===== config.mk =====
export PLATFORM = ihp-sg13g2
export DESIGN_NAME = axis_burst_sequencer
export DESIGN_NICKNAME = d
export VERILOG_FILES = /design/src/rtl/axis_burst_sequencer_pkg.sv /design/src/rtl/axis_beat_counter.sv /design/src/rtl/axis_burst_sequencer.sv
export SDC_FILE = /design/constraint.sdc
export NUM_CORES = 1
export LEC_CHECK = 0
export BUFFER_PORTS_ARGS = -buffer_cell sg13g2_buf_2
export CAP_MARGIN = 30
export CORE_UTILIZATION = 30
export CTS_CLUSTER_SIZE = 4
export DETAILED_ROUTE_END_ITERATION = 16
export GPL_ROUTABILITY_DRIVEN = 1
export GPL_TIMING_DRIVEN = 0
export MAX_ROUTING_LAYER = Metal4
export PLACE_DENSITY_LB_ADDON = 0.3
export RECOVER_POWER = 50
export REMOVE_ABC_BUFFERS = 1
export SLEW_MARGIN = 20
export SYNTH_ARGS = -nofsm -noshare
export SYNTH_HDL_FRONTEND = slang
export SYNTH_SLANG_ARGS = --single-unit

===== constraint.sdc =====
create_clock -name clock -period 1.75 [get_ports clock]
set_input_delay 0.35 -clock clock [delete_from_list [all_inputs] [get_ports clock]]
set_output_delay 0.35 -clock clock [all_outputs]
set_load 0.1 [all_outputs]

===== src/rtl/axis_burst_sequencer_pkg.sv =====
// Shared definitions for the AXI-stream burst sequencer.
//   state_t : control FSM encoding (IDLE, BURST, GAP) on a 2-bit vector.
package axis_burst_sequencer_pkg;

  localparam int STATE_WIDTH = 2;

  typedef enum logic [STATE_WIDTH-1:0] {
    ST_IDLE  = 2'd0,
    ST_BURST = 2'd1,
    ST_GAP   = 2'd2
  } state_t;

endpackage


===== src/rtl/axis_beat_counter.sv =====
// Clearable up-counter with terminal-count compare against a programmed limit.
//   clock    : rising-edge clock
//   reset    : synchronous active-high reset
//   clear    : force count to zero (wins over enable)
//   enable   : advance the count; at terminal the count wraps back to zero
//   limit    : number of counts per cycle of the counter (must be nonzero)
//   terminal : high while count == limit-1
module axis_beat_counter
  import axis_burst_sequencer_pkg::*;
#(
  parameter int WIDTH = 16
) (
  input  logic             clock,
  input  logic             reset,
  input  logic             clear,
  input  logic             enable,
  input  logic [WIDTH-1:0] limit,
  output logic             terminal
);

  localparam logic [WIDTH-1:0] ONE = WIDTH'(1);

  logic [WIDTH-1:0] count;

  // Compare against limit-1 so an all-ones limit never needs a wider counter.
  assign terminal = (count == limit - ONE);

  // NOTE: sequential state uses non-blocking assignments so every register
  // samples pre-edge values regardless of process ordering.
  always_ff @(posedge clock) begin
    if (reset) begin
      count <= '0;
    end else if (clear) begin
      count <= '0;
    end else if (enable) begin
      count <= terminal ? '0 : count + ONE;
    end
  end

endmodule


===== src/rtl/axis_burst_sequencer.sv =====
// Gates a free-running AXI-stream source into burst_count bursts of
// burst_length beats separated by gap_length idle cycles.
//   clock, reset        : rising-edge clock, synchronous active-high reset
//   start, abort        : one-cycle run request / synchronous stop
//   burst_length        : beats per burst
//   gap_length          : idle cycles between bursts
//   burst_count         : number of bursts
//   busy, done          : run in progress / one-cycle completion pulse
//   s_tdata/tvalid/tready : upstream stream (back-pressured outside bursts)
//   m_tdata/tvalid/tready/tlast : downstream stream, tlast on last beat of a burst
module axis_burst_sequencer
  import axis_burst_sequencer_pkg::*;
#(
  parameter int DATA_WIDTH  = 16,
  parameter int LEN_WIDTH   = 16,
  parameter int COUNT_WIDTH = 16
) (
  input  logic                   clock,
  (* X_INTERFACE_PARAMETER = "POLARITY ACTIVE_HIGH" *)
  input  logic                   reset,
  input  logic                   start,
  input  logic                   abort,
  input  logic [LEN_WIDTH-1:0]   burst_length,
  input  logic [LEN_WIDTH-1:0]   gap_length,
  input  logic [COUNT_WIDTH-1:0] burst_count,
  output logic                   busy,
  output logic                   done,
  input  logic [DATA_WIDTH-1:0]  s_tdata,
  input  logic                   s_tvalid,
  output logic                   s_tready,
  output logic [DATA_WIDTH-1:0]  m_tdata,
  output logic                   m_tvalid,
  input  logic                   m_tready,
  output logic                   m_tlast
);

  localparam logic [COUNT_WIDTH-1:0] COUNT_ONE = COUNT_WIDTH'(1);

  state_t                 state, state_next;
  logic [LEN_WIDTH-1:0]   cfg_len, cfg_gap;
  logic [COUNT_WIDTH-1:0] cfg_count, burst_cnt;
  logic                   done_q, done_next;
  logic                   cfg_load, burst_inc, burst_clear;
  logic                   in_burst, handshake, final_burst;
  logic                   beat_last, gap_last;

  // Data path is a pure wire; only the control path is registered.
  assign m_tdata   = s_tdata;
  assign in_burst  = (state == ST_BURST);
  assign m_tvalid  = in_burst & s_tvalid;
  assign s_tready  = in_burst & m_tready;
  assign handshake = s_tvalid & s_tready;
  assign m_tlast   = m_tvalid & beat_last;
  assign busy      = (state != ST_IDLE);
  assign done      = done_q;

  assign final_burst = (burst_cnt == cfg_count - COUNT_ONE);

  // Beat position within the current burst; only handshakes advance it, so
  // stalls hold it and tlast stays stable.
  axis_beat_counter #(.WIDTH(LEN_WIDTH)) u_beat_counter (
    .clock    (clock),
    .reset    (reset),
    .clear    (abort | ~in_burst),
    .enable   (handshake),
    .limit    (cfg_len),
    .terminal (beat_last)
  );

  // Idle cycles spent in GAP; held at zero elsewhere so each gap starts fresh.
  axis_beat_counter #(.WIDTH(LEN_WIDTH)) u_gap_counter (
    .clock    (clock),
    .reset    (reset),
    .clear    (abort | (state != ST_GAP)),
    .enable   (1'b1),
    .limit    (cfg_gap),
    .terminal (gap_last)
  );

  // NOTE: every signal driven here gets a default first so no path leaves it
  // unassigned and no latch is inferred.
  always_comb begin
    state_next  = state;
    done_next   = 1'b0;
    cfg_load    = 1'b0;
    burst_inc   = 1'b0;
    burst_clear = 1'b0;

    if (abort) begin
      state_next  = ST_IDLE;
      burst_clear = 1'b1;
    end else begin
      case (state)
        ST_IDLE: begin
          if (start) begin
            cfg_load    = 1'b1;
            burst_clear = 1'b1;
            // An empty run completes immediately without moving data.
            if (burst_length == '0 || burst_count == '0) begin
              done_next = 1'b1;
            end else begin
              state_next = ST_BURST;
            end
          end
        end
        ST_BURST: begin
          if (handshake && beat_last) begin
            if (final_burst) begin
              state_next  = ST_IDLE;
              done_next   = 1'b1;
              burst_clear = 1'b1;
            end else begin
              burst_inc = 1'b1;
              // Zero gap keeps bursts back-to-back.
              if (cfg_gap != '0) state_next = ST_GAP;
            end
          end
        end
        ST_GAP: begin
          if (gap_last) state_next = ST_BURST;
        end
        default: state_next = ST_IDLE;
      endcase
    end
  end

  always_ff @(posedge clock) begin
    if (reset) begin
      state     <= ST_IDLE;
      done_q    <= 1'b0;
      cfg_len   <= '0;
      cfg_gap   <= '0;
      cfg_count <= '0;
      burst_cnt <= '0;
    end else begin
      state  <= state_next;
      done_q <= done_next;
      if (cfg_load) begin
        cfg_len   <= burst_length;
        cfg_gap   <= gap_length;
        cfg_count <= burst_count;
      end
      if (burst_clear) begin
        burst_cnt <= '0;
      end else if (burst_inc) begin
        burst_cnt <= burst_cnt + COUNT_ONE;
      end
    end
  end

endmodule


==> summary.md, run 1 <==
| Metric | Value |
|---|---|
| Full die area | 55170 sq um |
| Pins over their fanout limit | 1 |
| Hold violation total from the final report | 0 |
| Worst r2r path cells | 16 |
| Port Buffers | 58 |
| Max Fclk | around 460 MHz |
| RD Place Congestion | between 0.5 and 0.6 |
| Die Ht | 234.9 um |
| Wire length of the first global-routing pass | about 40000 um |
| Ports | 91 |
| Setup TNS | -7.964 ns |
| RSZ-0062 raised after global routing | yes |
| Total gr overflow | 0 |
| Critical Path RT | 1.40 ns |
| N_taps | 0 |
| Worst Setup Slack, final | -0.4182 ns |
| Relative max-transition margin | 83.39% |
| Vias in the first global route | 6242 |
| Max cap viols | 0 |
| Clock sink total | 99 |
| Final Cell Area | 15060 sq um |
| Die width | 234.9 um |
| Total GRT Usage | 8.565% |
| CTS tree | done |
| DRC | 0 |
| Placement Cell Area | 12820 sq um |
| Clock power frac | between 30 and 40% |
| Worst R2R Setup Slack | -0.31 ns |
| Post-Route WL | between 20000 and 30000 um |
| H-tree depth | 4 |
| Syn Inst Count | 827 |
| CTS root buf | buf_8 |
| Combinational share of power | 10.4% |
| Nets | 1130 |
| Hold Path Stages | 3 |
| Setup Viol. Count Final | 45 |
| Setup Skew | 0.004907 ns |
| Maximum clock path buffer count | 2 |
| Internal power | 4.796 mW |
| Sequential area share after synthesis | between 40% and 50% |
| Synth Warn # | 1 |
| Failing checks | max-fanout violations, negative setup slack |
| Crit Path Max Fanout | 4 |
| Share of cells above drive strength 1 | 17.65% |
| Ys flop type | dfrbpq_1 |
| First-pass DRT Iterations | 5 |
| Largest net degree at the start of global routing | 17 |
| Min-delay worst type | primary input to register |
| Outcome | finished, violations left |
| Worst IR Drop VDD | 0.006142 V |
| Worst Tran Pin Value | 0.4165 ns |
| Switching share of power | about a fifth |
| Clk slew on worst S/H paths | 0.03 ns |
| Initial Util | 30.61% |
| Setup CP Type | register to primary output |
| Fin crit share | 123.9% |
| HPWL Detailed | roughly 19000 um |
| Core area | 39150 sq um |
| # diodes | 0 |
| PwrDens | 392.0 nW/um^2 |
| Data arrival time of the critical path | about 1.8 ns |
| Mean area per synthesized cell | around 14 sq um |
| Netlist cell types | 35 |
| Synthesis-to-layout area growth | 25.67% |
| Final count of pins violating max slew | 0 |
| Flop pwr share | 53.7% |
| Seq cells post-synth | 99 |
| Initial antenna violation count | 0 |
| Kind of end point of the critical path | primary output |
| Psw | 1.106 mW |
| Vias per std cell | a little under 6 |
| Vias | 6198 |
| Worst-Skew Late Latency | approximately 0.3 ns |
| Starting DRT DRC Count | 333 |
| Minimum clock period | ~2.2 ns |
| Leakage | between 1500 and 2000 nW |
| Post-synthesis instance area | 11990 sq um |
| Startpoint Class | register |
| TritonCTS Buffers | 17 |
| Cell Rows | 52 |
| Post-route ant nets | 0 |
| WL per Instance | 23.98 um |
==> cells in the final DEF (no fill, tap or decap), types with 12 or more instances in the layout <==
cell type,synthesis,routed
nor3_1,24,20
buf_16,1,20
nand3_1,22,22
nor4_2,7,22
mux2_1,14,14
nor2_2,0,22
dfrbpq_2,0,18
nand2_1,131,127
and2_1,26,25
tiehi,1,99
o21ai_1,26,26
nor2_1,61,39
or3_1,16,16
xnor2_1,37,37
buf_8,2,12
nor2b_1,15,15
dfrbpq_1,99,81
buf_2,13,73
nor4_1,27,12
nand4_1,30,30
inv_1,30,43
a21oi_1,79,73
buf_1,55,102
nand2b_1,15,15
xor2_1,27,27
==> per-layer routing <==
metal   wire [um]  global-route usage, %  vias to the layer above
Metal5          0                      -                        -
Metal4        816                 0.1578                        0
Metal3      10590                  9.217                      140
Metal2      14280                  16.14                     2775
Metal1          -                      -                     3283
==> final timing paths <==
kind                                          start                                 to
hold reg to reg   u_gap_counter.count[0]$_SDFF_PP0_  u_gap_counter.count[0]$_SDFF_PP0_
setup / recovery            cfg_len[1]$_SDFFE_PP0P_                            m_tlast
hold / removal                       gap_length[11]           cfg_gap[11]$_SDFFE_PP0P_
setup reg to reg            cfg_len[1]$_SDFFE_PP0P_         burst_cnt[11]$_SDFFE_PP0P_
==> sequential cells by signal, summed over array words and instances (netlist names) <==
| signal | cells |
|---|---|
| burst_cnt | 16 |
| cfg_count | 16 |
| cfg_gap | 16 |
| cfg_len | 16 |
| done | 1 |
| state | 2 |
| u_beat_counter.count | 16 |
| u_gap_counter.count | 16 |
==> power groups by stage <==
stage               clock (mW)  sequential [mW]  combinational [mW]
floorplan                    0             3.18               0.315
global placement             0             3.20               0.448
detailed placement           0             3.20               0.472
CTS                       2.17             3.17               0.584
global route              2.26             3.17               0.682
finish                    2.12             3.17               0.616
==> critical path, cell delays in order, from the launching register on <==
cell,delay [ns]
dfrbpq_2,0.20
or4_1,0.22
nor4_2,0.15
buf_2,0.12
xnor2_1,0.09
nand4_1,0.17
nor3_2,0.16
and3_2,0.19
and2_1,0.11
buf_8,0.11
==> cell families (layout without fill, tap and decap cells) <==
logic type             count (synthesis)  in the layout  share of synthesized area, %
AND/OR/NAND/NOR                      420            420                         32.44
AO/OA/AOI/OAI                        121            121                         9.672
buffers and inverters                107            253                         7.175
flip-flops                            99             99                         40.46
XOR/XNOR                              64             64                         7.751
multiplexers                          15             15                         2.437
other                                  1             99                       0.06055
==> metrics by stage <==
step           total power, mW  hold slack [ns]  worst slack (ns)  cells  util, %
4_1_cts                  5.919           0.1938           -0.4300   1065    37.85
3_5_place_dp             3.669           0.3105           -0.6100    947    32.75
2_1_floorplan            3.496           0.2790           -0.3938    848        -
5_1_grt                  6.114           0.1811           -0.5419   1071    38.47
6_report                 5.904           0.2141           -0.4182   1071    38.47
3_3_place_gp             3.644           0.3095            -1.156    906    31.99
==> cell usage after synthesis, drive strengths merged (4+ instances only) <==
| cell type | n | area, sq um |
|---|---|---|
| and3 | 11 | 139.7 |
| buf | 77 | 696.7 |
| a21oi | 79 | 716.7 |
| a221oi | 7 | 101.6 |
| or3 | 16 | 203.2 |
| inv | 30 | 163.3 |
| xor2 | 27 | 391.9 |
| nand2b | 15 | 136.1 |
| a22oi | 5 | 54.24 |
| mux2 | 14 | 254.0 |
| nor2 | 61 | 442.7 |
| and2 | 26 | 235.9 |
| or4 | 10 | 145.2 |
| nor3 | 25 | 234.1 |
| nand4 | 30 | 326.6 |
| xnor2 | 37 | 537.1 |
| nand2 | 132 | 961.6 |
| nor2b | 15 | 136.1 |
| nand3b | 8 | 101.6 |
| o21ai | 26 | 235.9 |
| nand3 | 22 | 199.6 |
| dfrbpq | 99 | 4850 |
| and4 | 8 | 116.1 |
| nor4 | 34 | 446.3 |
| or2 | 7 | 63.50 |
| a21o | 4 | 50.80 |
==> area by class of cell <==
type | instances | area (sq um)
Clock inverter | 13 | 70.76
Inverter | 30 | 163.3
Clock buffer | 17 | 749.3
Multi-Input combinational cell | 620 | 6592
Fill cell | 2524 | 24090
Tie cell | 99 | 718.5
Sequential cell | 99 | 4883
Timing Repair Buffer | 193 | 1887
==> repair_timing <==
| item | 4_1_cts | 5_1_grt |
|---|---|---|
| gates resized for setup | 83 | 43 |
| setup buffers | 94 | 15 |
| pin swaps | 51 | 43 |
| endpoints found under the setup margin | 57 | 76 |
| hold buffers | 0 | 0 |
| cloned | 0 | 0 |
(Power assumes the default switching activity.)
==> run 2, diff against run 1 <==
--- a/config.mk
+++ b/config.mk
@@ -7,6 +7,7 @@
 export LEC_CHECK = 0
 export BUFFER_PORTS_ARGS = -buffer_cell sg13g2_buf_2
 export CAP_MARGIN = 30
+export CORE_MARGIN = 20
 export CORE_UTILIZATION = 30
 export CTS_CLUSTER_SIZE = 4
 export DETAILED_ROUTE_END_ITERATION = 16
==> summary.md, run 2 (synthesis results as in run 1) <==
| Metric | Value |
|---|---|
| Outcome | finished, violations left |
| Failing checks | max-fanout violations, negative setup slack |
| RSZ-0062 raised after global routing | yes |
| Total stage count of the critical path | 9 (unchanged) |
| Worst IR Drop VDD | 0.009608 V (+56%) |
| Area taken by multi-input logic gates | 6492 sq um (-1.5%) |
| Sequential cell area | 4877 sq um (-0.11%) |
| Placement Cell Area | 12810 sq um (-0.11%) |
| Most common cell after layout, fill and taps aside | nand2_1 |
| Worst Tran Pin Value | 0.4199 ns (+0.003412 ns) |
| Die Ht | 239.9 um (+2.1%) |
| # fillers | 2550 (+1.0%) |
| TritonCTS Buffers | 17 (unchanged) |
| Non-filler cells in the finished layout | 1059 (-1.1%) |
| Slowest cell on crit path | or4_1 |
| Worst-Skew Late Latency | 0.30 ns (about the same) |
| Synthesis-to-layout area growth | 23.28% |
| Most frequent cells in the layout | 127 x nand2_1, 99 x tiehi, 93 x buf_1 |
| Worst Setup Slack, final | -0.4569 ns (-0.03871 ns) |
| Hold WS | 0.2187 ns (+0.004582 ns) |
| Core area | 39250 sq um (+0.24%) |
| Wire length of the first global-routing pass | 39470 um (-1.5%) |
| Final Cell Area | 14780 sq um (-1.9%) |
| Cell Rows | 52 (unchanged) |
| PwrDens | 396.1 nW/um^2 (+1.1%) |
| Clock sink total | 99 (unchanged) |
| N_taps | 0 (unchanged) |
| Setup Viol. Count Final | 36 (-20%) |
| Minimum clock period | 2.207 ns (+0.03871 ns) |
| Largest net degree at the start of global routing | 17 (unchanged) |
| Vias per std cell | 5.719 (-1.2%) |
| Hold buffer count at cts | 0 (unchanged) |
| WL per Instance | 23.97 um (about the same) |
| Leakage | 1585 nW (+1.1%) |
| Min-delay worst type | primary input to register |
| Nets | 1118 (-1.1%) |
| Vias in the first global route | 6125 (-1.9%) |
| Ports | 91 (unchanged) |
| Kind of end point of the critical path | primary output |
| Initial Util | 30.54% (-0.074 points) |
| H-tree depth | 4 (unchanged) |
| Total GRT Usage | 8.077% (-0.49 points) |
| Max cap viols | 0 (unchanged) |
| Starting DRT DRC Count | 250 (-25%) |
| Core Util, Final | 37.65% (-0.82 points) |
| Critical Path RT | 1.40 ns (about the same) |
| Hold violation total from the final report | 0 (unchanged) |
| Final count of pins violating max slew | 0 (unchanged) |
| Maximum clock path buffer count | 2 (unchanged) |
| Bufs and invs on worst path | 2 (unchanged) |
| Post-Route WL | 25380 um (-1.2%) |
| CTS root buf | buf_8 |
| Max Fclk | 453.1 MHz (-1.8%) |
| Clk slew on worst S/H paths | 0.03 ns (about the same) |
| CTS tree | done |
| Hold Path Stages | 3 (unchanged) |
| Initial antenna violation count | 0 (unchanged) |
| CP Cell Sequence | or4_1 > nor4_2 > xnor2_1 > nand4_1 > nor3_2 > buf_1 > and3_2 > and2_1 > buf_8 |
| HPWL Detailed | 18990 um (+0.14%) |
| CP max stage delay | 0.24 ns (+0.02 ns) |
| Die width | 239.9 um (+2.1%) |
| Post-route ant nets | 0 (unchanged) |
| Fin crit share | 126.1% (+2.2 points) |
| Power Total | 5.853 mW (-0.86%) |
| Share of cells above drive strength 1 | 16.15% (-1.5 points) |
| Placed cells | 945 (-0.21%) |
| Setup Skew | 0.002868 ns (-0.002039 ns) |
| RD Place Congestion | 0.5947 (+2.9%) |
| DRC | 0 (unchanged) |
| First-pass DRT Iterations | 5 (unchanged) |
| Port Buffers | 58 (unchanged) |
| Setup CP Type | register to primary output |
| # diodes | 0 (unchanged) |
| Startpoint Class | register |
| Data arrival time of the critical path | 1.86 ns (+0.04 ns) |
| Family with the most delay on the worst path | simple AND/OR/NAND/NOR gates |
| Vias | 6056 (-2.3%) |
| Full die area | 57540 sq um (+4.3%) |
| Crit Path Max Fanout | 4 (unchanged) |
| Pins over their fanout limit | 1 (unchanged) |
| Worst r2r path cells | 18 (+2) |
| Relative max-transition margin | 83.25% (-0.14 points) |
| Total gr overflow | 0 (unchanged) |
[run 2: worst min-delay path, delay by kind of cell]
kind	cells	cell delay (ns)
buffers and inverters	1	0.06
AOI/OAI and AO/OA	1	0.05
and+or+nand+nor	1	0.03
[run 2: per-stage QoR]
step | worst slack (ns) | setup TNS (ns)
2_1_floorplan | -0.3938 | -7.456
3_3_place_gp | -1.200 | -84.32
3_5_place_dp | -0.6693 | -21.94
4_1_cts | -0.4471 | -5.965
5_1_grt | -0.5913 | -13.24
6_report | -0.4569 | -5.313
[run 2: cell type report]
type	count	area share, %
multi-input cells	620	43.93
flip-flops and latches	99	33.01
repair buffers	181	11.54
clock buffers	17	5.071
tie cells	99	4.862
inverters	30	1.105
clock inverters	13	0.4789
[run 2: final timing paths]
| kind | endpoint | start | slack (ns) |
|---|---|---|---|
| worst max-delay path | m_tlast | cfg_len[0]$_SDFFE_PP0P_ | -0.46 |
| worst min-delay path | cfg_gap[10]$_SDFFE_PP0P_ | gap_length[10] | 0.22 |
| worst max register to register | burst_cnt[11]$_SDFFE_PP0P_ | cfg_len[0]$_SDFFE_PP0P_ | -0.40 |
| worst min register to register | cfg_gap[1]$_SDFFE_PP0P_ | cfg_gap[1]$_SDFFE_PP0P_ | 0.31 |
[run 2: power breakdown]
group / internal (mW) / switching, mW / total [mW]
sequential: 3.13 / 0.0406 / 3.17
combinational: 0.251 / 0.321 / 0.572
clock: 1.39 / 0.719 / 2.11
[run 2: what timing repair did]
action | in CTS | in global routing
resized for setup | 62 | 39
setup buffers | 67 | 25
setup endpoints to repair | 60 | 68
pin swaps | 30 | 42
[run 2: routing by layer]
metal	track usage (%)	routed length, um	up-vias
Metal1	-	-	3247
Metal3	8.634	10290	117
Metal5	-	0	-
Metal4	0.3015	928	0
Metal2	15.14	14160	2692
==> run 3, diff against run 2 <==
==> constraint.sdc (replaced) <==
create_clock -name clock -period 1.75 [get_ports clock]
set_input_delay 0.175 -clock clock [delete_from_list [all_inputs] [get_ports clock]]
set_output_delay 0.175 -clock clock [all_outputs]
set_load 0.1 [all_outputs]
==> summary.md, run 3 (synthesis results as in run 1) <==
| Metric | Value |
|---|---|
| Placed cells | 945 (unchanged) |
| Core Util, Final | 37.72% (+0.074 points) |
| Maximum clock path buffer count | 2 (unchanged) |
| Most common cell after layout, fill and taps aside | nand2_1 |
| Power Total | 5.850 mW (about the same) |
| Share of cells above drive strength 1 | 18.82% (+2.7 points) |
| Hold WS | 0.04417 ns (-0.1745 ns) |
| Kind of end point of the critical path | primary output |
| Total gr overflow | 0 (unchanged) |
| # diodes | 0 (unchanged) |
| Ports | 91 (unchanged) |
| Worst Tran Pin Value | 0.4199 ns (-0.00002670 ns) |
| RD Place Congestion | 0.5947 (unchanged) |
| Setup CP Type | register to primary output |
| Max cap viols | 0 (unchanged) |
| HPWL Detailed | 18990 um (unchanged) |
| Internal power | 4.769 mW (about the same) |
| Vias | 5967 (-1.5%) |
| CP Cell Sequence | buf_1 > nor4_2 > nand4_1 > buf_2 > nor2_2 > a221oi_1 > buf_2 > nor3_2 > and3_2 > and2_1 > buf_8 |
| Relative max-transition margin | 83.25% (about the same) |
| Total GRT Usage | 8.024% (-0.053 points) |
| Non-filler cells in the finished layout | 1047 (-1.1%) |
| DR top layer | Metal4 |
| Crit Path Max Fanout | 3 (-1) |
| Worst Setup Slack, final | -0.2739 ns (+0.1831 ns) |
| Post-route ant nets | 0 (unchanged) |
| Vias in the first global route | 6060 (-1.1%) |
| Critical Path RT | 1.57 ns (+0.17 ns) |
| Nets | 1106 (-1.1%) |
| Switching share of power | 18.46% (about the same) |
| H-tree depth | 4 (unchanged) |
| Wire length on Metal3 | 10150 um (-1.4%) |
| CTS root buf | buf_8 |
| WL per Instance | 24.05 um (+0.35%) |
| Psw | 1.080 mW (about the same) |
| N_taps | 0 (unchanged) |
| Pins over their fanout limit | 1 (unchanged) |
| Initial antenna violation count | 0 (unchanged) |
| Starting DRT DRC Count | 201 (-20%) |
| Data arrival time of the critical path | 1.85 ns (about the same) |
| Crit path top cell by count | buf_2 |
| Hold violation total from the final report | 0 (unchanged) |
| Flop pwr share | 54.2% (about the same) |
| Cell Rows | 52 (unchanged) |
| Most frequent cells in the layout | 127 x nand2_1, 99 x tiehi, 87 x buf_1 |
| Final count of pins violating max slew | 0 (unchanged) |
| Combinational share of power | 9.7% (about the same) |
| CTS tree | done |
| Minimum clock period | 2.024 ns (-0.1831 ns) |
| PwrDens | 395.1 nW/um^2 (-0.25%) |
| Port Buffers | 58 (unchanged) |
| DR WL Metal4 | 648 um (-30%) |
| Outcome | finished, violations left |
| Initial Util | 30.54% (unchanged) |
| Vias per std cell | 5.699 (-0.34%) |
| Die Ht | 239.9 um (unchanged) |
| Worst-Skew Late Latency | 0.30 ns (about the same) |
| First-pass DRT Iterations | 4 (-1) |
| Wire length of the first global-routing pass | 39210 um (-0.66%) |
| Worst IR Drop VDD | 0.008282 V (-14%) |
| Synthesis-to-layout area growth | 23.52% |
| Max Fclk | 494.1 MHz (+9.0%) |
| Placement Cell Area | 12810 sq um (unchanged) |
| WL Metal2 | 14380 um (+1.5%) |
| Leakage | 1579 nW (-0.40%) |
| Post-placement worst setup slack | -0.6693 ns (unchanged) |
| Die width | 239.9 um (unchanged) |
| Fin crit share | 115.7% (-10 points) |
| CP max stage delay | 0.21 ns (-0.03 ns) |
| Failing checks | max-fanout violations, negative setup slack |
| DRC | 0 (unchanged) |
| Clk slew on worst S/H paths | 0.03 ns (about the same) |
| Clock power frac | 36.1% (about the same) |
| Post-Route WL | 25180 um (-0.79%) |
| Setup TNS | -4.047 ns (+1.266 ns) |
| Setup Viol. Count Final | 20 (-44%) |
| Full die area | 57540 sq um (unchanged) |
| Clock sink total | 99 (unchanged) |
| Final Cell Area | 14810 sq um (+0.20%) |
| # fillers | 2559 (+0.35%) |
| RSZ-0062 raised after global routing | yes |
| Core area | 39250 sq um (unchanged) |
| TritonCTS Buffers | 17 (unchanged) |
| Startpoint Class | register |
| Largest net degree at the start of global routing | 17 (unchanged) |
| Setup Skew | 0.003522 ns (+0.0006544 ns) |
| Slowest cell on crit path | nand4_1 |
| Min-delay worst type | primary input to register |
-- run 3: cell types whose count changed in the layout (fill, tap and decap cells not counted), sizes merged --
| cell | previous run | this run |
|---|---|---|
| buf | 198 | 186 |
-- run 3: power groups by stage --
stage	logic, mW	clock network, mW	registers, mW
3_3_place_gp	0.446	0	3.20
4_1_cts	0.536	2.15	3.17
6_report	0.570	2.11	3.17
3_5_place_dp	0.466	0	3.20
5_1_grt	0.635	2.24	3.17
2_1_floorplan	0.315	0	3.18
-- run 3: worst paths after layout --
| path | from | end | slack [ns] | depth (start not counted) |
|---|---|---|---|---|
| setup / recovery | cfg_len[5]$_SDFFE_PP0P_ | m_tlast | -0.27 | 11 |
| hold / removal | gap_length[10] | cfg_gap[10]$_SDFFE_PP0P_ | 0.04 | 3 |
| setup reg to reg | cfg_len[5]$_SDFFE_PP0P_ | burst_cnt[12]$_SDFFE_PP0P_ | -0.26 | 14 |
| hold reg to reg | cfg_len[15]$_SDFFE_PP0P_ | cfg_len[15]$_SDFFE_PP0P_ | 0.32 | 2 |
-- run 3: area by class of cell --
cell class | instances | area, sq um | share of cell area (%)
clock buffers | 17 | 749.3 | 5.061
tie cells | 99 | 718.5 | 4.853
flip-flops and latches | 99 | 4881 | 32.97
clock inverters | 13 | 70.76 | 0.4779
inverters | 30 | 163.3 | 1.103
multi-input cells | 620 | 6641 | 44.85
repair buffers | 169 | 1582 | 10.69
-- run 3: routing by layer --
layer   global-route usage, %  vias up
Metal1                      -     3228
Metal2                  15.17     2640
Metal3                  8.622       99
Metal4                 0.1131        0
Metal5                      -        -
-- run 3: critical path, delay by kind of cell, from the launching register on --
family                 cells  cell delay, ns
AOI/OAI and AO/OA          1            0.05
buffers and inverters      4            0.43
DFF                        1            0.19
and+or+nand+nor            6            0.88
-- run 3: repair_timing --
| item | CTS | global route |
|---|---|---|
| resized for setup | 70 | 66 |
| endpoints found under the setup margin | 60 | 68 |
| pin swaps | 31 | 58 |
| hold buffers | 0 | 0 |
| setup buffers | 62 | 17 |
